**src/rtl/iter_seq_ctrl.sv**
```systemverilog
// Step sequencer for multi-cycle iterative datapaths: load, N gated enables, then hold done until ack.
// Optional abort port and aborted flag when ITER_SEQ_CTRL_ABORT_EN is defined.
module iter_seq_ctrl #(
    parameter int unsigned CNT_W = 8
) (
    input  logic             i_clk,
    input  logic             i_rst,
    input  logic             i_go,
    input  logic [CNT_W-1:0] i_n_iter,
    input  logic             i_dp_ready,
    input  logic             i_ack,
`ifdef ITER_SEQ_CTRL_ABORT_EN
    input  logic             i_abort,
    output logic             o_aborted,
`endif
    output logic             o_load,
    output logic             o_en,
    output logic             o_last,
    output logic             o_done,
    output logic             o_busy,
    output logic [CNT_W-1:0] o_iter
);

    typedef enum logic [1:0] {
        StStart   = 2'd0,
        StCompute = 2'd1,
        StWait    = 2'd2
    } state_t;

    state_t           r_state;
    logic [CNT_W-1:0] r_cnt;
    logic [CNT_W-1:0] r_iter;
    logic             w_abort;
    logic             w_load;
    logic             w_en;
    logic             w_last;

`ifdef ITER_SEQ_CTRL_ABORT_EN
    assign w_abort = i_abort && (r_state == StCompute);
`else
    assign w_abort = 1'b0;
`endif

    // Strobes are gated by reset so nothing reaches the datapath while rst is held.
    always_comb begin
        w_load = !i_rst && (r_state == StStart) && i_go;
        w_en   = !i_rst && (r_state == StCompute) && i_dp_ready && !w_abort;
        w_last = w_en && (r_iter == (r_cnt - CNT_W'(1)));
    end

    always_ff @(posedge i_clk) begin
        if (i_rst) begin
            r_state <= StStart;
            r_cnt   <= '0;
            r_iter  <= '0;
        end else begin
            case (r_state)
                StStart: begin
                    if (i_go) begin
                        r_cnt   <= i_n_iter;
                        r_iter  <= '0;
                        r_state <= (i_n_iter != '0) ? StCompute : StWait;
                    end
                end
                StCompute: begin
                    if (w_abort) begin
                        r_state <= StWait;
                    end else if (w_en) begin
                        r_iter <= r_iter + CNT_W'(1);
                        if (w_last) begin
                            r_state <= StWait;
                        end
                    end
                end
                StWait: begin
                    if (i_ack) begin
                        r_state <= StStart;
                    end
                end
                default: r_state <= StStart;
            endcase
        end
    end

`ifdef ITER_SEQ_CTRL_ABORT_EN
    logic r_aborted;

    always_ff @(posedge i_clk) begin
        if (i_rst) begin
            r_aborted <= 1'b0;
        end else if (w_load) begin
            r_aborted <= 1'b0;
        end else if (w_abort) begin
            r_aborted <= 1'b1;
        end
    end

    assign o_aborted = r_aborted;
`endif

    assign o_load = w_load;
    assign o_en   = w_en;
    assign o_last = w_last;
    assign o_done = (r_state == StWait);
    assign o_busy = (r_state == StCompute) || (r_state == StWait);
    assign o_iter = r_iter;

endmodule

```
**config.mk**
```make
export PLATFORM = asap7
export DESIGN_NAME = iter_seq_ctrl
export DESIGN_NICKNAME = d
export VERILOG_FILES = /design/src/rtl/iter_seq_ctrl.sv
export SDC_FILE = /design/constraint.sdc
export NUM_CORES = 1
export LEC_CHECK = 0
export BUFFER_PORTS_ARGS = -buffer_cell BUFx2_ASAP7_75t_R
export CELL_PAD_IN_SITES_DETAIL_PLACEMENT = 1
export CELL_PAD_IN_SITES_GLOBAL_PLACEMENT = 2
export CORE_MARGIN = 1.5
export CORE_UTILIZATION = 31
export CORNER = BC
export DETAILED_ROUTE_END_ITERATION = 10
export GPL_TIMING_DRIVEN = 0
export PLACE_DENSITY = 0.77
export SKIP_LAST_GASP = 1
export SYNTH_ARGS = -nofsm -noshare
export SYNTH_HDL_FRONTEND = slang
export SYNTH_SLANG_ARGS = --single-unit
```
**constraint.sdc**
```tcl
# times in ps, capacitances in fF
create_clock -name i_clk -period 180 [get_ports i_clk]
set_input_delay 18 -clock i_clk [delete_from_list [all_inputs] [get_ports i_clk]]
set_output_delay 18 -clock i_clk [all_outputs]
set_load 1 [all_outputs]
```
==> flow_metrics.tcl, run 1 <==
set metrics [dict create \
    status "complete, but fails checks" \
    violations "setup timing" \
    max_stage_delay_ps 48 \
    grt_pass1_vias 1201 \
    htreeDepth 1 \
    setup.worst_path.class "register to output pin" \
    cap_violations 0 \
    nFillCells 333 \
    rsz0062_at_grt "true" \
    cts.path.max_buffers 2 \
    finalNetCount 187 \
    antenna_cells 0 \
    seq_area_um2 5.29 \
    power_frac_seq 0.459 \
    fin_crit_sh 1.23 \
    p_int_uw 259 \
    power_leakage_nw 14.2 \
    synthFlopType "DFFHQNx1" \
    grtUsagem2 0.0969 \
    vias_per_cell 5.54 \
    fin_area_um2 21.7 \
    critPathLaunch "r_cnt[1]" \
    ir_drop_mv 3.52 \
    wl_per_cell_um 1.60 \
    area_delta_synth_final_pct 37.1 \
    period_minus_slack_ps 221 \
    hold_class "input port to register" \
    synth-async-reset-ratio 0 \
    grt.total_usage 0.0439 \
    yosysUniqueCellTypes 32 \
    multiInputGateArea_um2 9.16 \
    clock-sinks 18 \
    pwr-share-clk 0.236 \
    dp_hpwl_um 281 \
    critPathArrivalTime_ps 203 \
    m3_usage 0.0860 \
    drc 0 \
    synth.top_cells.by_area "DFFHQNx1, AO22x1, XNOR2x2, INVx1, XOR2x2" \
    synthTopCellsByCount "INVx1, DFFHQNx1, AO22x1" \
    critPathTopFamily "simple AND/OR/NAND/NOR gates" \
    die_area_um2 103 \
    crit-reg2reg-launch "r_cnt[1]" \
    critPathSlowestCell "DFFHQNx1" \
    ant_nets 0 \
    setup_slack_ps -41.0 \
    die_x_um 10.1 \
    hold_viol 0 \
    netlist.area_leader.share 0.331 \
    drive_above_1_share 0.497 \
    clock_latency_ps 34 \
    io_buffers 25 \
    worstSetupEndpointType "output pin" \
    p_switching_uw 107 \
    worst_setup_path_start_kind "register" \
    die_h_um 10.1 \
    pwr_density_cell_nw_per_um2 16900 \
    drt_iter0_drc 11 \
    r2r_end "r_state[1]" \
    dp.cells 199 \
    synthCells 122 \
    setup_tns_ps -140 \
    combPwrFrac 0.305 \
    tightest_slew_ps 44.7 \
    grt_pass1_wl_um 570 \
    placed_area_um2 19.2 \
    clk_pin_slew_ps 24 \
    grt_max_degree 11 \
    finClkSkew_ps 2.25 \
    clockRootBuffer "BUFx2" \
    busiest_layer "M2" \
    ys_warn_count 1 \
    cts_tree "built" \
    vias 1247 \
    dp_slack_ps -13.5 \
    path_buf_inv 1 \
    required_ps 162 \
    cts_inserted_buffers 3 \
    path_depth 6 \
    reg2reg_depth 8 \
    gp_congestion 0.505 \
    hold_depth 3 \
    path_cells "AND2x4, AND4x1, XNOR2x1, AND4x2, AND3x1, BUFx3" \
    drtPass1Iterations 2 \
    core_um2 50.0 \
    endpoint "o_last" \
    crit_path_max_fanout 5 \
    wl_um 361 \
    fmax_ghz 4.52 \
    reg2reg_slack_ps -22 \
    grt_util_m4 0.0190 \
    synth_seq_area_share 0.331 \
    netSwitchingFraction 0.293 \
    ys_ff_latch 18 \
    overflow 0 \
    synth_fp_nets 135 \
    row_count 26 \
    synth.most_common_cell "INVx1" \
    setup_violations 9 \
    synth_top_cell_by_area "DFFHQNx1" \
    instances_no_fill 225 \
    slew_viol_final 0 \
    io-pin-count 26 \
    start_util 0.316 \
    slew_headroom 0.860 \
    syn_avg_cell_area_um2 0.130 \
    netlist_area_um2 15.8 \
]
-- sequential cells by signal, indices dropped and copies added, names as in the netlist --
register / flops
o_iter: 8
r_cnt: 8
r_state: 2
-- cells in the final DEF, fill, tap and decap left out, drive strengths merged --
cell type   n
AOI211      2
XOR2        4
AND3        7
XNOR2       8
AO31        1
AND4        7
OR4         2
AO32        1
NOR2        3
OR5         2
OA31        1
BUF        56
OA21        3
DFFHQN     18
OAI21       5
AND2        5
NOR3        1
AO22        8
INV        23
AOI21       1
NAND2       5
OAI22       1
AO21        2
NAND3       1
OR3         5
AND5        1
-- how the worst min path moves through the flow --
stage / from / endpoint / slack [ps]
6_report: i_ack / r_state[1] / 4
3_3_place_gp: i_rst / o_iter[6] / 34
5_1_grt: i_ack / r_state[1] / 4
2_1_floorplan: i_rst / o_iter[6] / 13
3_5_place_dp: i_rst / o_iter[6] / 34
4_1_cts: i_ack / r_state[1] / 4
-- per-layer routing --
metal | share of wire | wire length [um]
M6 | 0 | 0
M5 | 0.025 | 9
M3 | 0.46 | 166
M2 | 0.44 | 159
M4 | 0.069 | 25
M7 | 0 | 0
-- power groups by stage --
stage          logic [mW]  registers [mW]  clock network, mW
6_report            0.112           0.168             0.0863
4_1_cts             0.103           0.168             0.0881
5_1_grt             0.117           0.169             0.0911
3_5_place_dp       0.0934           0.176                  0
2_1_floorplan      0.0749           0.175                  0
3_3_place_gp       0.0922           0.176                  0
-- cell families (layout without fill, tap and decap cells) --
group / Yosys count / in the layout / synth area share
buf+inv: 28 / 79 / 0.0921
flops: 18 / 18 / 0.331
simple gates: 39 / 39 / 0.244
compound gates: 25 / 25 / 0.209
xor+xnor: 12 / 12 / 0.123
-- metrics by stage --
| stage | hold WS [ps] | total power, mW | utilization |
|---|---|---|---|
| after floorplan | 13.3 | 0.250 | - |
| after global placement | 33.7 | 0.268 | 0.383 |
| after detailed placement | 33.9 | 0.270 | 0.383 |
| after CTS | 3.84 | 0.360 | 0.411 |
| after global routing | 3.56 | 0.377 | 0.434 |
| final | 4.03 | 0.366 | 0.434 |
-- layout make-up --
class	count	share of cell area
Inverter	23	0.0477
Buffer	5	0.0228
Multi-Input combinational cell	76	0.422
Sequential cell	18	0.244
Tap cell	52	0.0698
Clock buffer	4	0.0154
Timing Repair Buffer	47	0.179
-- what timing repair did --
action	4_1_cts	5_1_grt
setup buffers	4	10
pin swaps	2	7
hold buffers	9	0
resized for setup	4	9
setup endpoints to repair	4	11
hold endpoints to repair	9	0
-- worst min-delay path, delay by kind of cell --
family | cells | cell delay [ps]
compound gates | 1 | 19
buf+inv | 2 | 15
Power figures use the tool's default switching activity.
==> inputs of run 2 (changes only) <==
SETUP_SLACK_MARGIN = 30.0   (was default)
==> run 2 against run 1 <==
The flow still finishes with violations (setup timing). Sequential share of layout area fell by 1.2 points. Setup slack worse by 0.26 ps. Core utilization up 2.4 points. Sequential cell count stayed put. Critical endpoint unchanged. Cell area is 5.6% higher. Combinational power is 13% higher. Global-route usage is 0.50 points higher. Clock skew shrank 0.26 ps. Wire length increased by 8.3%. Clock-buffer cell count is the same. Worst hold slack got worse by 0.73 ps. Sequential power about the same.
==> flow_metrics.tcl, run 2 (synthesis results as in run 1) <==
set metrics [dict create \
    htreeDepth 1 \
    io-pin-count 26 \
    ant_nets 0 \
    gp_congestion 0.506 \
    setup_violations 11 \
    dp_hpwl_um 278 \
    area_delta_synth_final_pct 44.8 \
    path_buf_inv 1 \
    route.m4.wl_um 24 \
    grt_pass1_wl_um 626 \
    row_count 26 \
    finClkSkew_ps 1.99 \
    pwr_density_cell_nw_per_um2 16800 \
    hold_viol 0 \
    rsz0062_at_grt "true" \
    fin_crit_sh 1.23 \
    violations "setup timing" \
    grt_pass1_vias 1334 \
    die_h_um 10.1 \
    grt.total_usage 0.0488 \
    instances_no_fill 233 \
    crit_path_max_fanout 6 \
    wl_m2_um 162 \
    core_um2 50.0 \
    status "complete, but fails checks" \
    drtPass1Iterations 2 \
    drive_above_1_share 0.536 \
    power_leakage_nw 15.9 \
    clock-sinks 18 \
    layout.cells.most_common "BUFx2" \
    fmax_ghz 4.52 \
    hold_class "input port to register" \
    setup.worst_path.class "register to output pin" \
    start_util 0.316 \
    worst_setup_path_start_kind "register" \
    clock_latency_ps 34 \
    critPathSlowestCell "DFFHQNx1" \
    io_buffers 25 \
    worstSetupEndpointType "output pin" \
    wl_per_cell_um 1.68 \
    path_cells "AND2x4, AND4x1, XNOR2x1, AND4x2, AND3x1, BUFx3" \
    clockRootBuffer "BUFx2" \
    slew_viol_final 0 \
    cts.path.max_buffers 2 \
    die_area_um2 103 \
    grt_max_degree 11 \
    vias 1295 \
    slew_headroom 0.859 \
    m3_length_um 194 \
    antenna_cells 0 \
    cts_inserted_buffers 3 \
    finalNetCount 195 \
    setup_slack_ps -41.3 \
    clk_pin_slew_ps 25 \
    required_ps 162 \
    wl_um 391 \
    critPathArrivalTime_ps 203 \
    vias_per_cell 5.56 \
    p_total_uw 384 \
    ir_drop_mv 3.50 \
    drt_iter0_drc 22 \
    dp_slack_ps -12.2 \
    critPathTopFamily "simple AND/OR/NAND/NOR gates" \
    max_stage_delay_ps 49 \
    cts_tree "built" \
    placed_area_um2 19.2 \
    period_minus_slack_ps 221 \
    holdWs_ps 3.30 \
    fin_area_um2 22.9 \
    cap_violations 0 \
    layout_common_cells "BUFx2, INVx1, BUFx3" \
    dp.cells 199 \
    drc 0 \
    overflow 0 \
    tightest_slew_ps 45.1 \
    die_x_um 10.1 \
]
==> run 2: metal layers <==
metal | track usage | vias up | part of all wire
M5 | 0.0117 | 0 | 0.023
M2 | 0.104 | 706 | 0.41
M6 | 0 | 0 | 0
M4 | 0.0206 | 14 | 0.061
M3 | 0.100 | 41 | 0.50
M7 | 0 | - | 0
M1 | - | 534 | -
==> run 2: final timing paths <==
| check | startpoint | endpoint | slack (ps) | cells after the start |
|---|---|---|---|---|
| hold / removal | i_ack | r_state[1] | 3 | 3 |
| setup reg to reg | r_cnt[1] | r_state[1] | -23 | 8 |
| setup / recovery | r_cnt[1] | o_last | -41 | 6 |
| hold reg to reg | r_cnt[7] | r_cnt[7] | 47 | 2 |
==> run 2: cell type report <==
cell class | count | area (um^2)
fill | 344 | 27.1
multi-input combinational | 76 | 9.27
sequential | 18 | 5.31
timing repair buffer | 55 | 4.91
tap | 52 | 1.52
inverter | 23 | 1.06
buffer | 5 | 0.525
clock buffer | 4 | 0.335
==> run 2: what timing repair did <==
| item | 4_1_cts | 5_1_grt |
|---|---|---|
| endpoints found under the setup margin | 15 | 23 |
| setup buffers | 16 | 5 |
| pin swaps | 14 | 7 |
| hold buffers | 9 | 0 |
| hold endpoints to repair | 9 | 0 |
| gates resized for setup | 18 | 10 |
==> run 2: power breakdown <==
part           switching (mW)  internal [mW]  total [mW]
combinational          0.0538         0.0732       0.127
sequential            0.00741          0.161       0.168
clock                  0.0529         0.0360      0.0890
==> run 2: stage by stage <==
| stage | TNS (ps) | utilization |
|---|---|---|
| after global placement | -27.8 | 0.384 |
| final | -168 | 0.458 |
| after CTS | -146 | 0.443 |
| after global routing | -233 | 0.458 |
| after floorplan | -4.66 | - |
| after detailed placement | -33.0 | 0.384 |
==> run 2: worst register-to-register path: stages (launching register included) <==
cell and delay, ps:
DFFHQNx1 49, AND2x4 20, AND4x1 26, XNOR2x1 17
AND4x2 26, BUFx3 14, BUFx6f 12, AO31x2 15
AO32x2 20
==> inputs of run 3 (changes only) <==
ABC_AREA = 1   (was default)
ABC_CLOCK_PERIOD_IN_PS = 180   (was default)
CORE_UTILIZATION = 32   (was 31)
PLACE_DENSITY = 0.78   (was 0.77)
==> run 3 against run 2 <==
The flow still finishes with violations (setup timing). Clock power decreased by 0.4%. Sequential power is 7% higher. Setup slack got worse by 16 ps. Sequential share of layout area is 2.6 points lower. Cell area up 13%. Critical endpoint unchanged.
==> flow_metrics.tcl, run 3 <==
set metrics [dict create \
    clk_pin_slew_ps 26 \
    ys_ff_latch 18 \
    grt_pass1_wl_um 626 \
    synthFlopType "DFFHQNx1" \
    grt.total_usage 0.0447 \
    synth_comb_area_leader "simple AND/OR/NAND/NOR gates" \
    cts.path.max_buffers 2 \
    drt_iter0_drc 6 \
    clock_latency_ps 34 \
    io_buffers 25 \
    synth.most_common_cell "INVx1" \
    reg2reg_depth 10 \
    route.m4.wl_um 19 \
    wl_um 396 \
    r2r_end "r_state[1]" \
    htreeDepth 1 \
    crit-reg2reg-launch "r_cnt[1]" \
    hold-path-endpoint "r_state[1]" \
    cts_inserted_buffers 3 \
    yosysUniqueCellTypes 28 \
    power_leakage_nw 18.4 \
    layout_common_cells "BUFx2, BUFx3, INVx1" \
    finalNetCount 218 \
    setup_slack_ps -57.1 \
    dp.cells 214 \
    synthAdderAreaFrac 0 \
    p_total_uw 528 \
    ir_drop_mv 4.33 \
    die_area_um2 108 \
    slew_viol_final 0 \
    clockRootBuffer "BUFx2" \
    start_util 0.340 \
    period_minus_slack_ps 237 \
    dp_hpwl_um 304 \
    die_h_um 10.4 \
    hold_class "input port to register" \
    hold_depth 3 \
    syn_avg_cell_area_um2 0.128 \
    synthCells 137 \
    gp_congestion 0.493 \
    worst_setup_path_start_kind "register" \
    setup.worst_path.class "register to output pin" \
    synth-xor-area-share 0.104 \
    drc 0 \
    ys_warn_count 1 \
    netlist.area_leader.share 0.300 \
    synth_compound_area_frac 0.195 \
    synth_fp_nets 150 \
    synth_seq_area_share 0.300 \
    violations "setup timing" \
    p_switching_uw 183 \
    vias 1365 \
    clock-sinks 18 \
    drive_above_1_share 0.608 \
    status "complete, but fails checks" \
    crit_path_max_fanout 3 \
    core_um2 51.6 \
    required_ps 162 \
    wl_m2_um 163 \
    combPwrFrac 0.491 \
    rsz0062_at_grt "true" \
    synth_top_cell_by_area "DFFHQNx1" \
    hold_viol 0 \
    area_delta_synth_final_pct 48.3 \
    pwr-share-clk 0.168 \
    wl_per_cell_um 1.55 \
    worstSetupEndpointType "output pin" \
    antenna_cells 0 \
    die_x_um 10.4 \
    synthTopCellsByCount "INVx1, DFFHQNx1, NAND2x1" \
    reg2reg_slack_ps -20 \
    critPathArrivalTime_ps 219 \
    grt_max_degree 11 \
    netSwitchingFraction 0.346 \
    netlist_area_um2 17.5 \
    p_int_uw 346 \
    cap_violations 0 \
    layout.cells.most_common "BUFx2" \
    m3_length_um 202 \
    synth.top_cells.by_area "DFFHQNx1, NAND2x1, AO22x1, INVx1, XOR2x2" \
    ant_nets 0 \
    fin_crit_sh 1.32 \
    drtPass1Iterations 3 \
    pwr_density_cell_nw_per_um2 20300 \
    io-pin-count 26 \
    slew_headroom 0.841 \
    min_from "i_rst" \
    fmax_ghz 4.22 \
    vias_per_cell 5.33 \
    cts_tree "built" \
    instances_no_fill 256 \
    yosys.area_share.simple 0.327 \
    finClkSkew_ps 2.54 \
    synth-async-reset-ratio 0 \
    grt_pass1_vias 1340 \
    power_frac_seq 0.341 \
    overflow 0 \
    row_count 26 \
    tightest_slew_ps 51.0 \
    setup_violations 10 \
]
[run 3: area by class of cell]
class	instances	area (um^2)
Fill cell	361	25.6
Multi-Input combinational cell	91	11.8
Timing Repair Buffer	63	5.55
Sequential cell	18	5.34
Tap cell	52	1.52
Inverter	27	1.28
Clock buffer	4	0.335
Buffer	1	0.146
[run 3: repair_timing]
action	in CTS	in global routing
setup buffers	16	12
gates resized for setup	15	24
endpoints found under the setup margin	20	24
hold buffers	9	0
endpoints found under the hold margin	9	0
pin swaps	9	12
cloned	0	1
[run 3: power groups by stage]
stage                     clock network [mW]  registers (mW)  logic, mW
after floorplan                            0           0.187      0.152
after global placement                     0           0.188      0.175
after detailed placement                   0           0.189      0.177
after CTS                             0.0888           0.180      0.228
after global routing                  0.0933           0.181      0.270
final                                 0.0886           0.180      0.260
[run 3: cells by family after synthesis]
group | Yosys count
AOI/OAI and AO/OA | 29
xor gates and xnor gates | 11
buffers and inverters | 28
DFF | 18
and+or+nand+nor | 51
[run 3: critical path, stage by stage, from the launching register on]
cell and delay, ps:
DFFHQNx2 56, BUFx6f 19, NAND2x2 11, XOR2x1 17
XOR2x2 23, NOR2x2 10, INVx2 6, NOR2x1 6
AND4x2 24, BUFx3 13
[run 3: through the flow]
| stage | setup TNS [ps] | hold slack (ps) | utilization | area, um^2 | setup slack, ps |
|---|---|---|---|---|---|
| CTS | -108 | 1.19 | 0.469 | 24.2 | -60.1 |
| finish | -107 | 2.17 | 0.504 | 26.0 | -57.1 |
| global route | -189 | 1.75 | 0.504 | 26.0 | -63.3 |
| global placement | -78.1 | 28.1 | 0.408 | 21.0 | -30.8 |
| detailed placement | -83.3 | 28.7 | 0.408 | 21.0 | -31.5 |
| floorplan | -22.7 | 12.7 | - | 17.7 | -11.4 |
[run 3: routing by layer]
metal,vias up,track usage,part of all wire
M1,569,-,-
M2,742,0.0953,0.41
M3,34,0.0915,0.51
M4,20,0.0158,0.048
M5,0,0.0133,0.028
M6,0,0,0
M7,-,0,0
[run 3: how the worst max path moves through the flow]
stage,from,to,cells past startpoint
6_report,r_cnt[1],o_last,9
3_3_place_gp,r_cnt[0],o_last,7
5_1_grt,r_cnt[1],o_last,9
4_1_cts,r_cnt[1],o_last,7
2_1_floorplan,r_cnt[0],r_state[1],8
3_5_place_dp,r_cnt[1],o_last,7
